Note: the PDK is modified. The flow below ran on ASAP7 with modified .lib files, in which the cells' delays, pin capacitances and power were randomly rescaled. The results are therefore not those of the original ASAP7. The other PDK files (.lef, .gds, wire RC) are unchanged.

### config.mk
export PLATFORM = asap7
export DESIGN_NAME = boot_controller
export DESIGN_NICKNAME = d
export VERILOG_FILES = /design/src/rtl/galetron_pkg.sv /design/src/rtl/boot_controller.sv
export SDC_FILE = /design/constraint.sdc
export NUM_CORES = 1
export LEC_CHECK = 0
export ABC_AREA = 1
export ABC_CLOCK_PERIOD_IN_PS = 250
export BUFFER_PORTS_ARGS = -buffer_cell BUFx4_ASAP7_75t_R
export CAP_MARGIN = 20
export CORE_MARGIN = 2
export CORE_UTILIZATION = 45
export CORNER = TC
export DETAILED_ROUTE_END_ITERATION = 16
export GPL_ROUTABILITY_DRIVEN = 0
export GPL_TIMING_DRIVEN = 1
export HOLD_SLACK_MARGIN = 2.0
export PLACE_DENSITY_LB_ADDON = 0.12
export SLEW_MARGIN = 15
export SYNTH_ARGS = -nofsm -noshare
export SYNTH_HDL_FRONTEND = slang
export SYNTH_SLANG_ARGS = --single-unit
export TC_NLDM_LIB_FILES = /design/modified/asap7sc7p5t_AO_RVT_TT_nldm_211120.lib /design/modified/asap7sc7p5t_INVBUF_RVT_TT_nldm_220122.lib /design/modified/asap7sc7p5t_OA_RVT_TT_nldm_211120.lib /design/modified/asap7sc7p5t_SIMPLE_RVT_TT_nldm_211120.lib /design/modified/asap7sc7p5t_SEQ_RVT_TT_nldm_220123.lib
### constraint.sdc
# times in ps, capacitances in fF
create_clock -name clock -period 250 [get_ports clock]
set_input_delay 37.5 -clock clock [delete_from_list [all_inputs] [get_ports clock]]
set_output_delay 37.5 -clock clock [all_outputs]
set_load 1 [all_outputs]
### src/rtl/galetron_pkg.sv
// Shared definitions for the Galetron instruction path.
//   GT_ADDR_W / GT_DATA_W : default address and word widths
//   boot_state_t          : boot sequencer states
//   NOP_WORD              : canonical no-op instruction word
package galetron_pkg;

  localparam int unsigned GT_ADDR_W = 10;
  localparam int unsigned GT_DATA_W = 32;

  typedef enum logic [1:0] {
    WAIT = 2'd0,  // one settle cycle so BIOS contents are valid
    COPY = 2'd1,  // one BIOS word written to imem per cycle
    DONE = 2'd2   // copy complete, CPU owns imem addressing
  } boot_state_t;

  localparam logic [GT_DATA_W-1:0] NOP_WORD = 32'h0000_0013;

endpackage

### src/rtl/boot_controller.sv
// Post-reset boot sequencer. Copies BIOS_DEPTH words from the BIOS ROM
// into instruction memory (one per clock) while the CPU is halted, then
// hands imem addressing to the CPU fetch port. A start pulse in DONE reruns
// the copy without a full reset.
// Ports:
//   clock, reset  : clock and asynchronous active-high reset
//   start         : re-boot request (honoured only in DONE)
//   bios_address  : BIOS read address (out)
//   bios_data     : BIOS word, combinational in bios_address (in)
//   cpu_address   : CPU instruction-fetch address (in)
//   imem_address  : instruction-memory address (out)
//   imem_data     : instruction-memory write data (out)
//   imem_write    : instruction-memory write enable (out)
//   cpu_halt      : CPU stall, high until a copy completes (out)
//   boot_done     : high once a copy has completed (out)
//   checksum      : running XOR of words written in the current copy (out)
module boot_controller
  import galetron_pkg::*;
#(
  parameter int unsigned BIOS_DEPTH = 32,
  parameter logic [9:0]  START_ADDR = 10'h000,
  parameter int unsigned ADDR_W     = GT_ADDR_W,
  parameter int unsigned DATA_W     = GT_DATA_W
) (
  input  logic              clock,
  input  logic              reset,
  input  logic              start,
  output logic [ADDR_W-1:0] bios_address,
  input  logic [DATA_W-1:0] bios_data,
  input  logic [ADDR_W-1:0] cpu_address,
  output logic [ADDR_W-1:0] imem_address,
  output logic [DATA_W-1:0] imem_data,
  output logic              imem_write,
  output logic              cpu_halt,
  output logic              boot_done,
  output logic [DATA_W-1:0] checksum
);

  localparam logic [ADDR_W:0] LAST_IDX = (ADDR_W+1)'(BIOS_DEPTH - 1);
  localparam logic [ADDR_W:0] ONE      = (ADDR_W+1)'(1);

  boot_state_t       r_state;
  logic [ADDR_W:0]   r_count;
  logic [DATA_W-1:0] r_checksum;
  logic [ADDR_W-1:0] w_copy_addr;

  // Destination address wraps modulo 2^ADDR_W.
  assign w_copy_addr = ADDR_W'(START_ADDR) + r_count[ADDR_W-1:0];

  always_ff @(posedge clock or posedge reset) begin
    if (reset) begin
      r_state    <= WAIT;
      r_count    <= '0;
      r_checksum <= '0;
    end else begin
      case (r_state)
        WAIT: r_state <= COPY;
        COPY: begin
          r_checksum <= r_checksum ^ bios_data;
          r_count    <= r_count + ONE;
          if (r_count == LAST_IDX) begin
            r_state <= DONE;
          end
        end
        DONE: begin
          if (start) begin
            r_state    <= WAIT;
            r_count    <= '0;
            r_checksum <= '0;
          end
        end
        default: r_state <= WAIT;
      endcase
    end
  end

  // imem mux: copy engine drives the port in WAIT/COPY, CPU only in DONE.
  always_comb begin
    bios_address = '0;
    imem_address = w_copy_addr;
    imem_data    = '0;
    imem_write   = 1'b0;
    case (r_state)
      COPY: begin
        bios_address = r_count[ADDR_W-1:0];
        imem_data    = bios_data;
        imem_write   = 1'b1;
      end
      DONE:    imem_address = cpu_address;
      default: ;
    endcase
  end

  // Status flags are pure decodes of the state register.
  assign cpu_halt  = (r_state != DONE);
  assign boot_done = (r_state == DONE);
  assign checksum  = r_checksum;

endmodule

### asap7_excerpts/config.mk
# Some lines of asap7/config.mk
# A value set with ?= is a default, which the design's own settings replace.
export DONT_USE_CELLS          = *x1p*_ASAP7* *xp*_ASAP7*
export DONT_USE_CELLS          += SDF* ICG*
export IO_PLACER_H             ?= M4
export IO_PLACER_V             ?= M5
export MIN_ROUTING_LAYER       ?= M2
export MIN_CLK_ROUTING_LAYER   ?= M4
export MAX_ROUTING_LAYER       ?= M7
### asap7_excerpts/tech.lef
# Some lines of asap7/lef/asap7_tech_1x_201209.lef
LAYER M2
  TYPE ROUTING ;
  DIRECTION HORIZONTAL ;
  WIDTH 0.018 ;
  PITCH 0.045 0.036 ;
END M2
LAYER M3
  TYPE ROUTING ;
  DIRECTION VERTICAL ;
  PITCH 0.036 ;
  WIDTH 0.018 ;
END M3
LAYER M4
  TYPE ROUTING ;
  DIRECTION HORIZONTAL ;
  PITCH 0.048 ;
  WIDTH 0.024 ;
END M4
LAYER M5
  TYPE ROUTING ;
  DIRECTION VERTICAL ;
  PITCH 0.048 ;
  WIDTH 0.024 ;
END M5
LAYER M6
  TYPE ROUTING ;
  DIRECTION HORIZONTAL ;
  PITCH 0.064 ;
  WIDTH 0.032 ;
END M6
LAYER M7
  TYPE ROUTING ;
  DIRECTION VERTICAL ;
  PITCH 0.064 ;
  WIDTH 0.032 ;
  TYPE ROUTING ;
  DIRECTION VERTICAL ;
END M7
# Some lines of asap7/lef/asap7sc7p5t_28_R_1x_220121a.lef
SITE asap7sc7p5t
  CLASS CORE ;
  SIZE 0.054 BY 0.270 ;
END asap7sc7p5t
### asap7_excerpts/setRC.tcl
# Some lines of asap7/setRC.tcl
# kohm/um and fF/um, for estimates until the routed wires are extracted.
set_layer_rc -layer M2 -resistance 4.62311E-02 -capacitance 1.84542E-01
set_layer_rc -layer M3 -resistance 3.63251E-02 -capacitance 1.53955E-01
set_layer_rc -layer M4 -resistance 2.03083E-02 -capacitance 1.89434E-01
set_layer_rc -layer M5 -resistance 1.93005E-02 -capacitance 1.71593E-01
set_layer_rc -layer M6 -resistance 1.18619E-02 -capacitance 1.76146E-01
set_layer_rc -layer M7 -resistance 1.25311E-02 -capacitance 1.47030E-01
set_wire_rc -signal -resistance 3.23151E-02 -capacitance 1.73323E-01
set_wire_rc -clock -resistance 5.13971E-02 -capacitance 1.44549E-01
### asap7_excerpts/modified/cells.lib
/* Modified .lib (not the original ASAP7 values) */
/* An excerpt, not the whole library; the values are the modified ones that the flow read. It holds,
   for a selection of cell families, the type with the most total area after synthesis of the first
   run. Some cells of the worst setup path after synthesis of the first run are included. Some of
   that path's arcs have their delay table, with only the index points near the path's slews and
   loads. Where several tables fit an arc's edges, the slowest sets its delay; tables that set no
   delay on this path are left out. The other tables are samples, cut to their first index points.
   Units and nominal conditions, the same in each file, are given once. Everything else is left out.
   */
/* /design/modified/asap7sc7p5t_AO_RVT_TT_nldm_211120.lib (modified) */
library (asap7sc7p5t_AO_RVT_TT_nldm_211120) {
  delay_model : table_lookup;
  capacitive_load_unit (1,ff);
  leakage_power_unit : "1pW";
  time_unit : "1ps";
  voltage_unit : "1V";
  input_threshold_pct_fall : 50;
  input_threshold_pct_rise : 50;
  nom_voltage : 0.7;
  output_threshold_pct_fall : 50;
  output_threshold_pct_rise : 50;
  slew_lower_threshold_pct_fall : 10;
  slew_lower_threshold_pct_rise : 10;
  slew_upper_threshold_pct_fall : 90;
  slew_upper_threshold_pct_rise : 90;
  lu_table_template (delay_template_7x7_x1) {
    variable_1 : input_net_transition;
    variable_2 : total_output_net_capacitance;
  }
  cell (AO21x1_ASAP7_75t_R) {
    area : 0.08748;
    leakage_power () {
      value : 105.56;
    }
    pin (Y) {
      direction : output;
      function : "(A1 * A2) + (B)";
      timing () {
        related_pin : "A1";
        timing_sense : positive_unate;
        timing_type : combinational;
        cell_rise (delay_template_7x7_x1) {
          index_1 ("5, 10");
          index_2 ("0.72, 1.44, 2.88");
          values ( \
            "20.6991, 24.7617, 32.1441", \
            "22.0744, 26.1352, 33.5107" \
          );
        }
      }
    }
    pin (A1) {
      direction : input;
      capacitance : 0.561585;
    }
    pin (A2) {
      direction : input;
      capacitance : 0.57572;
    }
    pin (B) {
      direction : input;
      capacitance : 0.576444;
    }
  }
}
/* /design/modified/asap7sc7p5t_INVBUF_RVT_TT_nldm_220122.lib (modified) */
library (asap7sc7p5t_INVBUF_RVT_TT_nldm_211120) {
  lu_table_template (delay_template_7x7_x1) {
    variable_1 : input_net_transition;
    variable_2 : total_output_net_capacitance;
  }
  power_lut_template (power_template_7x7_x1) {
    variable_1 : input_transition_time;
    variable_2 : total_output_net_capacitance;
  }
  cell (BUFx12f_ASAP7_75t_R) {
    area : 0.26244;
    leakage_power () {
      value : 687.578;
    }
    pin (Y) {
      direction : output;
      function : "A";
      timing () {
        related_pin : "A";
        timing_sense : positive_unate;
        timing_type : combinational;
        cell_fall (delay_template_7x7_x1) {
          index_1 ("5, 10, 20");
          index_2 ("11.52, 23.04");
          values ( \
            "17.8691, 21.6492", \
            "19.6688, 23.4675", \
            "23.0215, 26.7939" \
          );
        }
      }
    }
    pin (A) {
      direction : input;
      capacitance : 2.55374;
    }
  }
  cell (INVx1_ASAP7_75t_R) {
    area : 0.04374;
    leakage_power () {
      value : 48.0893;
    }
    pin (Y) {
      direction : output;
      function : "!A";
      internal_power () {
        related_pin : "A";
        rise_power (power_template_7x7_x1) {
          index_1 ("5, 10");
          index_2 ("0.72, 1.44, 2.88");
          values ( \
            "0.115497, 0.118519, 0.120561", \
            "0.110425, 0.113276, 0.114149" \
          );
        }
      }
    }
    pin (A) {
      direction : input;
      capacitance : 0.595131;
    }
  }
  cell (INVx3_ASAP7_75t_R) {
    area : 0.0729;
    pin (Y) {
      direction : output;
      function : "!A";
      timing () {
        related_pin : "A";
        timing_sense : negative_unate;
        timing_type : combinational;
        cell_fall (delay_template_7x7_x1) {
          index_1 ("80, 160, 320");
          index_2 ("1.44, 2.88, 5.76");
          values ( \
            "10.2766, 13.9611, 19.5136", \
            "13.1788, 18.1974, 25.8659", \
            "16.3778, 23.2292, 33.807" \
          );
        }
      }
    }
    pin (A) {
      direction : input;
      capacitance : 1.69619;
    }
  }
}
/* /design/modified/asap7sc7p5t_OA_RVT_TT_nldm_211120.lib (modified) */
library (asap7sc7p5t_OA_RVT_TT_nldm_211120) {
  lu_table_template (delay_template_7x7_x1) {
    variable_1 : input_net_transition;
    variable_2 : total_output_net_capacitance;
  }
  cell (OAI21x1_ASAP7_75t_R) {
    area : 0.11664;
    leakage_power () {
      value : 89.6544;
    }
    pin (Y) {
      direction : output;
      function : "(!A1 * !A2) + (!B)";
      timing () {
        related_pin : "B";
        timing_sense : negative_unate;
        timing_type : combinational;
        when : "(!A1 * A2)";
        cell_rise (delay_template_7x7_x1) {
          index_1 ("5, 10, 20, 40");
          index_2 ("0.72, 1.44, 2.88");
          values ( \
            "4.29509, 5.3886, 7.56119", \
            "5.54985, 6.73452, 8.86308", \
            "7.34409, 8.96185, 11.5985", \
            "9.76937, 12.0741, 15.7056" \
          );
        }
      }
    }
    pin (A1) {
      direction : input;
      capacitance : 1.25701;
    }
    pin (A2) {
      direction : input;
      capacitance : 1.07632;
    }
    pin (B) {
      direction : input;
      capacitance : 1.41328;
    }
  }
}
/* /design/modified/asap7sc7p5t_SIMPLE_RVT_TT_nldm_211120.lib (modified) */
library (asap7sc7p5t_SIMPLE_RVT_TT_nldm_211120) {
  lu_table_template (delay_template_7x7_x1) {
    variable_1 : input_net_transition;
    variable_2 : total_output_net_capacitance;
  }
  power_lut_template (power_template_7x7_x1) {
    variable_1 : input_transition_time;
    variable_2 : total_output_net_capacitance;
  }
  cell (AND3x1_ASAP7_75t_R) {
    area : 0.08748;
    leakage_power () {
      value : 95.722;
    }
    pin (Y) {
      direction : output;
      function : "(A * B * C)";
      timing () {
        related_pin : "A";
        timing_sense : positive_unate;
        timing_type : combinational;
        cell_rise (delay_template_7x7_x1) {
          index_1 ("5, 10");
          index_2 ("0.72, 1.44");
          values ( \
            "24.5316, 28.7679", \
            "25.9829, 30.2721" \
          );
        }
      }
    }
    pin (A) {
      direction : input;
      capacitance : 0.737194;
    }
    pin (B) {
      direction : input;
      capacitance : 0.691269;
    }
    pin (C) {
      direction : input;
      capacitance : 0.690362;
    }
  }
  cell (NAND2x1_ASAP7_75t_R) {
    area : 0.08748;
    leakage_power () {
      value : 61.1278;
    }
    pin (Y) {
      direction : output;
      function : "(!A) + (!B)";
      internal_power () {
        related_pin : "B";
        rise_power (power_template_7x7_x1) {
          index_1 ("5, 10");
          index_2 ("0.72, 1.44, 2.88");
          values ( \
            "0.195834, 0.203624, 0.209934", \
            "0.18813, 0.194233, 0.201293" \
          );
        }
      }
    }
    pin (A) {
      direction : input;
      capacitance : 1.0595;
    }
    pin (B) {
      direction : input;
      capacitance : 1.05965;
    }
  }
  cell (NAND2x2_ASAP7_75t_R) {
    area : 0.1458;
    pin (Y) {
      direction : output;
      function : "(!A) + (!B)";
      timing () {
        related_pin : "B";
        timing_sense : negative_unate;
        timing_type : combinational;
        cell_rise (delay_template_7x7_x1) {
          index_1 ("5, 10, 20, 40");
          index_2 ("1.44, 2.88, 5.76, 11.52");
          values ( \
            "5.99092, 8.14625, 12.307, 20.3987", \
            "7.2065, 9.34199, 13.4557, 21.5737", \
            "9.41556, 11.8435, 15.961, 24.0437", \
            "12.5897, 15.8525, 21.0575, 29.4083" \
          );
        }
      }
    }
    pin (A) {
      direction : input;
      capacitance : 2.05659;
    }
    pin (B) {
      direction : input;
      capacitance : 2.18229;
    }
  }
  cell (NOR2x1_ASAP7_75t_R) {
    area : 0.08748;
    leakage_power () {
      value : 91.0897;
    }
    pin (Y) {
      direction : output;
      function : "(!A * !B)";
      timing () {
        related_pin : "A";
        timing_sense : negative_unate;
        timing_type : combinational;
        cell_rise (delay_template_7x7_x1) {
          index_1 ("5, 10");
          index_2 ("0.72, 1.44");
          values ( \
            "10.8255, 14.098", \
            "12.5793, 15.8777" \
          );
        }
      }
    }
    pin (A) {
      direction : input;
      capacitance : 0.89121;
    }
    pin (B) {
      direction : input;
      capacitance : 0.90529;
    }
  }
  cell (OR3x1_ASAP7_75t_R) {
    area : 0.08748;
    leakage_power () {
      value : 62.2355;
    }
    pin (Y) {
      direction : output;
      function : "(A) + (B) + (C)";
      timing () {
        related_pin : "B";
        timing_sense : positive_unate;
        timing_type : combinational;
        cell_fall (delay_template_7x7_x1) {
          index_1 ("5, 10");
          index_2 ("0.72, 1.44");
          values ( \
            "26.0587, 29.4777", \
            "27.1421, 30.5484" \
          );
        }
      }
    }
    pin (A) {
      direction : input;
      capacitance : 0.621084;
    }
    pin (B) {
      direction : input;
      capacitance : 0.580715;
    }
    pin (C) {
      direction : input;
      capacitance : 0.581015;
    }
  }
  cell (TIEHIx1_ASAP7_75t_R) {
    area : 0.04374;
    leakage_power () {
      value : 0.94698;
    }
    pin (H) {
      direction : output;
      function : "1";
    }
  }
}
/* /design/modified/asap7sc7p5t_SEQ_RVT_TT_nldm_220123.lib (modified) */
library (asap7sc7p5t_SEQ_RVT_TT_nldm_220123) {
  lu_table_template (delay_template_7x7) {
    variable_1 : input_net_transition;
    variable_2 : total_output_net_capacitance;
  }
  power_lut_template (passive_power_template_7x1) {
    variable_1 : input_transition_time;
  }
  cell (DFFASRHQNx1_ASAP7_75t_R) {
    area : 0.37908;
    leakage_power () {
      value : 196.217;
    }
    pin (QN) {
      direction : output;
      function : "IQN";
      timing () {
        related_pin : "CLK";
        timing_sense : non_unate;
        timing_type : rising_edge;
        cell_rise (delay_template_7x7) {
          index_1 ("5, 10");
          index_2 ("5.76, 11.52");
          values ( \
            "103.632, 135.437", \
            "105.898, 137.703" \
          );
        }
      }
    }
    pin (CLK) {
      direction : input;
      capacitance : 0.430496;
      internal_power () {
        when : "(!D * !RESETN * !SETN * !QN)";
        rise_power (passive_power_template_7x1) {
          index_1 ("5, 10, 20");
          values ( \
            "0.256333, 0.253544, 0.248859" \
          );
        }
      }
    }
    pin (D) {
      direction : input;
      capacitance : 0.522361;
    }
    pin (RESETN) {
      direction : input;
      capacitance : 0.688005;
    }
    pin (SETN) {
      direction : input;
      capacitance : 1.00389;
    }
    ff (IQN,IQNN) {
      clear : "!SETN";
      clocked_on : "CLK";
      next_state : "!D";
      preset : "!RESETN";
    }
  }
}
Results with the modified .lib:
## Use of the excerpt's cells after synthesis of the first run

Instances and area:

| cell type | number | area (um2) |
|---|---|---|
| DFFASRHQNx1 | 45 | 17.059 |
| NAND2x1 | 85 | 7.436 |
| INVx1 | 83 | 3.630 |
| OAI21x1 | 27 | 3.149 |
| NAND2x2 | 17 | 2.479 |
| OR3x1 | 21 | 1.837 |
| AND3x1 | 14 | 1.225 |
| BUFx12f | 4 | 1.050 |
| NOR2x1 | 6 | 0.525 |
| INVx3 | 5 | 0.364 |
| AO21x1 | 2 | 0.175 |
| TIEHIx1 | 1 | 0.044 |
| other types (12) | 51 | 5.468 |
| all cells | 361 | 44.440 |

## Slew, load and delay along the worst setup path after synthesis of the first run

Ideal clock, no wire load.

- Path type: reg-to-reg
- Launch clock arrival: 0.0 ps

Arcs:

| cell type | arc | transitions | slew at the input (ps) | fanout | load capacitance (fF) | arc delay (ps) |
|---|---|---|---|---|---|---|
| DFFASRHQNx1 | CLK->QN | rise->rise | 0.0 | 5 | 6.67 | 106.4 |
| INVx3 | A->Y | rise->fall | 92.6 | 1 | 2.18 | 12.7 |
| NAND2x2 | B->Y | fall->rise | 15.6 | 6 | 7.62 | 17.5 |
| INVx4 | A->Y | rise->fall | 35.2 | 2 | 3.86 | 9.8 |
| BUFx12f | A->Y | fall->fall | 10.7 | 10 | 13.58 | 20.6 |
| BUFx12f | A->Y | fall->fall | 13.0 | 10 | 21.82 | 24.1 |
| NAND2x2 | B->Y | fall->rise | 18.0 | 2 | 3.32 | 12.0 |
| INVx4 | A->Y | rise->fall | 16.4 | 2 | 1.58 | 5.5 |
| OR3x1 | B->Y | fall->fall | 5.2 | 1 | 1.41 | 29.4 |
| OAI21x1 | B->Y | fall->rise | 16.4 | 1 | 0.52 | 6.3 |

- Arrival time: 244.2 ps
- Required time: 223.5 ps
- Slack: -20.7 ps

Results with the modified .lib:
==> impl_metrics.py, run 1 <==
metrics = {
    "outcome": {
        "status": "complete, but fails checks",
        "violations": "negative setup slack",
    },
    "global_route": {
        "grt_overflow": 0,
        "grt_pass1_vias": 4116,
        "grt_usage_pct": 8.35,
        "grt_max_degree": 46,
        "grt_pass1_wl_mm": 2.11,
    },
    "cts": {
        "cts_tree": "done",
        "worstSkewPairLatency_ps": 55,
        "htreeDepth": 2,
        "root_buffer": "BUFx2",
        "clock_sinks": 45,
        "cts_buffers": 5,
        "cts_buffer_depth": 2,
        "path_clk_slew_ps": 40,
    },
    "floorplanning": {
        "fp.coreArea_um2": 96.1,
        "dieHeight_um": 13.9,
        "io_pins": 132,
        "start_util_pct": 46.3,
        "die_area_um2": 194,
        "die_w_um": 13.9,
        "row_count": 36,
    },
    "place": {
        "dp_slack_ps": -23.6,
        "placed_cells_incl_taps": 621,
        "dpl-instance-area_um2": 63.2,
        "port_buffers": 131,
        "dp.final_hpwl_um": 900,
    },
    "worst_setup_path": {
        "start_kind": "register",
        "path_delay_family": "buffers and inverters",
        "worstPathMaxFanout": 8,
        "path_buf_inv": 6,
        "max_stage_delay_ps": 81,
        "cp_cell_sequence": "BUFx3, INVx3, NAND2x2, INVx6, BUFx12f, NAND2x2, INVx2, BUFx6f",
        "regToRegSetupSlack_ps": -27,
        "critPathCaptureType": "output pin",
        "cpMaxStageDelayCell": "DFFASRHQNx1",
        "critPathMostFrequentCell": "NAND2x2",
        "arrival_ps": 265,
        "criticalPathCategory": "reg -> out",
        "critPathRequiredTime_ps": 213,
    },
    "final_layout": {
        "layout_common_cells": "BUFx4, BUFx3, BUFx6f, NAND2x2, INVx1",
        "nNetsFinal": 692,
        "fin_area_um2": 79.2,
        "final_util_pct": 82.4,
        "drive_gt1_share_pct": 57.7,
        "layout.cells.non_filler": 719,
        "diodes": 0,
        "area_growth_pct": 78.2,
        "n_fill_cell": 437,
    },
    "drt": {
        "remaining_drc_errors": 0,
        "first_pass_iters": 4,
        "wl_per_cell_um": 1.88,
        "vias_per_cell": 5.68,
        "drt_iter0_drc": 70,
        "routed_wl_mm": 1.36,
        "vias": 4084,
        "antenna_left": 0,
    },
    "power": {
        "peakVddDrop_uv": 7600,
        "p_per_area_nw_per_um2": 19900,
        "power.leakage_nw": 62.6,
    },
    "synthesis": {
        "syn_area_um2": 44.4,
        "synth_cells": 361,
        "ys_seq_area_share_pct": 38.4,
        "ys_ff_latch": 45,
        "ys_warn_count": 1,
        "synth_cell_type_count": 24,
        "avgSynthCellArea_um2": 0.123,
    },
    "sta": {
        "slew_violations": 0,
        "finalCriticalPeriod_ps": 302,
        "grt_setup_unrepaired": "yes",
        "hold_viol_final": 0,
        "setup_viol": 94,
        "finalCritPeriodShare_pct": 121,
        "maxSlewHeadroom_pct": 61.3,
        "finClkSkew_ps": 5.77,
        "max_freq_mhz": 3310,
        "layout_setup_ws_ps": -52.3,
        "tightest_slew_ps": 124,
    },
    "hold_path": {
        "hp-class": "in -> reg",
    },
    "job": {
        "drv_cap": 0,
    },
}
-- sequential cells by signal (all words and copies together), names as in the netlist --
signal and flops:
checksum 32, r_count 11, r_state 2
-- per-stage QoR --
step	TNS (ps)	power (mW)	hold slack (ps)
2_1_floorplan	-453	0.985	36.7
3_3_place_gp	-201	1.27	61.4
3_5_place_dp	-490	1.28	61.5
4_1_cts	-2553	1.56	2.02
5_1_grt	-3719	1.65	1.45
6_report	-2840	1.58	3.75
-- cells in the mapped netlist, drive strengths merged --
master       n  area [um^2]
AND2         1       0.0875
AND3        14         1.22
AND4         1        0.102
AO21         2        0.175
AOI21        1        0.117
BUF         12         1.72
DFFASRHQN   45         17.1
INV        103         5.19
NAND2      102         9.91
NAND3       11         1.76
NOR2         6        0.525
OA21        11         1.12
OA211        1        0.117
OAI21       27         3.15
OAI22        2        0.292
OR3         21         1.84
TIEHI        1       0.0437
-- where the power goes --
group | total (mW) | switching, mW | internal (mW)
registers | 0.413 | 0.0699 | 0.343
clock network | 0.0914 | 0.0694 | 0.0220
logic | 1.07 | 0.555 | 0.517
total | 1.58 | 0.694 | 0.883
-- routing by layer --
metal	routed length, um	track usage, %	share of wire [%]	vias to the layer above
M4	183	4.73	14	82
M7	0	0	0	-
M2	409	15.3	30	2136
M5	84	2.93	6.2	2
M1	-	-	-	1585
M6	0	0	0	0
M3	677	17.7	50	279
-- worst min-delay path: stages --
cell,delay (ps)
BUFx4,20
NAND2x2,6
INVx2,5
OR3x1,14
OAI21x1,5
-- path summary, 6_finish.rpt --
check,start,endpoint,cells after the start
max,r_state[0],imem_data[13],8
max in group asynchronous,reset,r_state[1],3
min in group asynchronous,reset,checksum[14],3
min,bios_data[15],checksum[15],5
max reg2reg,r_state[1],r_count[3],12
min reg2reg,checksum[22],checksum[22],2
-- cell families (layout without fill, tap and decap cells) --
family,count (synthesis),after routing,share of synthesized area [%]
other,1,45,0.0984
AOI/OAI and AO/OA,44,44,11.2
and+or+nand+nor,156,156,34.8
buffers and inverters,115,357,15.6
DFF,45,45,38.4
-- timing repair --
action                                  4_1_cts  5_1_grt
endpoints found under the setup margin       95       98
hold endpoints to repair                      2        3
gates cloned                                  9        1
resized for setup                           215       27
pin swaps                                    69       50
hold buffers                                  2        3
setup buffers                                70       31
-- final cells by class --
cell class / count / area, um^2 / share of cell area, %
clock buffers: 6 / 0.510 / 0.644
clock inverters: 1 / 0.0729 / 0.0921
inverters: 103 / 5.70 / 7.20
multi-input cells: 200 / 23.0 / 29.1
flip-flops and latches: 45 / 17.1 / 21.5
well taps: 72 / 2.10 / 2.65
tie cells: 45 / 1.97 / 2.49
repair buffers: 243 / 28.4 / 35.9
repair inverters: 4 / 0.335 / 0.423
Note: power is estimated with default switching activity, not from simulation.
==> inputs of run 2 (changes only) <==
CORE_MARGIN = 0.75   (was 2)
CORE_UTILIZATION = 39   (was 45)
SKIP_LAST_GASP = 1   (was not set)
Results with the modified .lib:
==> impl_metrics.py, run 2 (synthesis gave the netlist of run 1 again) <==
metrics = {
    "sta": {
        "setup_viol": 92,
        "max_freq_mhz": 3390,
        "whs_ps": 6.99,
        "finClkSkew_ps": 3.15,
        "finalCriticalPeriod_ps": 295,
        "maxSlewHeadroom_pct": 60.0,
        "tightest_slew_ps": 128,
        "hold_viol_final": 0,
        "grt_setup_unrepaired": "yes",
        "layout_setup_ws_ps": -45.3,
        "slew_violations": 0,
        "finalCritPeriodShare_pct": 118,
    },
    "hold_path": {
        "holdCritStartpoint": "bios_data[7]",
        "min_path_cells": 5,
        "hold_end": "checksum[7]",
        "hp-class": "in -> reg",
    },
    "worst_setup_path": {
        "critPathRequiredTime_ps": 213,
        "regToRegSetupSlack_ps": -18,
        "start_kind": "register",
        "worstPathMaxFanout": 8,
        "rr_startpoint": "r_state[0]",
        "r2r_cells": 9,
        "r2r-end": "checksum[23]",
        "criticalPathCategory": "reg -> out",
        "critPathCaptureType": "output pin",
        "arrival_ps": 258,
    },
    "drt": {
        "antenna_left": 0,
        "routed_wl_mm": 1.10,
        "route.m4.wl_um": 103,
        "vias_per_cell": 5.46,
        "wl_per_cell_um": 1.53,
        "vias": 3902,
        "drt_iter0_drc": 57,
        "route.m3.wl_um": 569,
        "remaining_drc_errors": 0,
        "wl_m2_um": 378,
        "highest_layer": "M5",
        "first_pass_iters": 4,
    },
    "cts": {
        "path_clk_slew_ps": 28,
        "cts_buffers": 5,
        "root_buffer": "BUFx4",
        "clock_sinks": 45,
        "htreeDepth": 2,
        "worstSkewPairLatency_ps": 55,
        "cts_buffer_depth": 2,
        "cts_tree": "done",
    },
    "final_layout": {
        "n_fill_cell": 599,
        "fin_area_um2": 77.6,
        "layout_common_cells": "BUFx4, BUFx3, BUFx6f, INVx1, NAND2x2",
        "largest_reg_flops": 32,
        "diodes": 0,
        "nNetsFinal": 681,
        "seq_area_um2": 17.1,
        "multi_input_area_um2": 22.8,
        "drive_gt1_share_pct": 56.7,
        "area_growth_pct": 74.5,
    },
    "place": {
        "dp.final_hpwl_um": 762,
        "port_buffers": 131,
        "dpl-instance-area_um2": 63.3,
    },
    "outcome": {
        "status": "complete, but fails checks",
        "violations": "negative setup slack",
    },
    "power": {
        "p_per_area_nw_per_um2": 20100,
        "peakVddDrop_uv": 7990,
        "power.leakage_nw": 59.0,
    },
    "global_route": {
        "grt_overflow": 0,
        "grt_max_degree": 46,
        "grt_pass1_vias": 4045,
        "grt_usage_pct": 9.33,
        "grt_pass1_wl_mm": 1.83,
    },
    "floorplanning": {
        "io_pins": 132,
        "dieHeight_um": 12.2,
        "fp.coreArea_um2": 112,
        "row_count": 39,
        "die_area_um2": 148,
        "die_w_um": 12.2,
        "start_util_pct": 39.7,
    },
    "job": {
        "drv_cap": 0,
    },
}
[run 2: cell types whose count changed in the layout (fill, tap and decap cells not counted), sizes merged]
cell and change:
BUF -10
[run 2: worst max path at each step]
stage                    start       endpoint  slack, ps  cells past startpoint
floorplan           r_state[0]     r_count[1]        -19                      9
CTS                 r_state[0]   imem_data[9]        -46                      8
finish              r_state[0]   imem_data[4]        -45                      8
global route        r_state[0]  imem_data[11]        -56                      8
detailed placement  r_state[1]   checksum[30]         -6                      7
global placement    r_state[1]  imem_data[30]         -2                      6
[run 2: power breakdown]
part / switching [mW] / leakage, nW / total (mW) / internal [mW]
Sequential: 0.0702 / 5.42 / 0.415 / 0.344
Combinational: 0.531 / 52.7 / 1.04 / 0.511
Clock: 0.0721 / 0.818 / 0.106 / 0.0340
[run 2: layer usage]
metal,global-route usage (%),up-vias
M1,-,1565
M2,18.7,2064
M3,20.5,208
M4,3.96,65
M5,2.24,0
M6,0,0
M7,0,-
[run 2: layout make-up]
cell class / count / area share (%)
clock inverter: 2 / 0.188
timing repair inverter: 3 / 0.320
inverter: 103 / 7.39
tap: 78 / 2.93
tie: 45 / 2.54
timing repair buffer: 233 / 34.4
multi-input combinational: 200 / 29.4
clock buffer: 6 / 0.846
sequential: 45 / 22.0
[run 2: worst max-delay path: stages (launching register included)]
cell and delay, ps:
DFFASRHQNx1 81, BUFx6f 25, INVx3 6, NAND2x2 15
INVx6 13, BUFx12f 23, NAND2x2 12, INVx2 7
BUFx6f 15
[run 2: timing repair]
item / in CTS / in global routing
hold buffers: 0 / 0
setup endpoints to repair: 84 / 96
setup buffers: 64 / 21
gates cloned: 6 / 3
resized for setup: 183 / 26
pin swaps: 46 / 49
[run 2: metrics by stage]
step,cells,setup TNS [ps],utilization (%),power (mW),setup WS (ps)
finish,715,-2349,69.2,1.56,-45.3
global route,715,-3242,69.2,1.63,-56.1
CTS,703,-2246,67.7,1.54,-45.7
detailed placement,625,-77.8,56.5,1.26,-6.38
global placement,625,-8.78,56.5,1.25,-2.03
floorplan,405,-453,-,0.985,-19.2
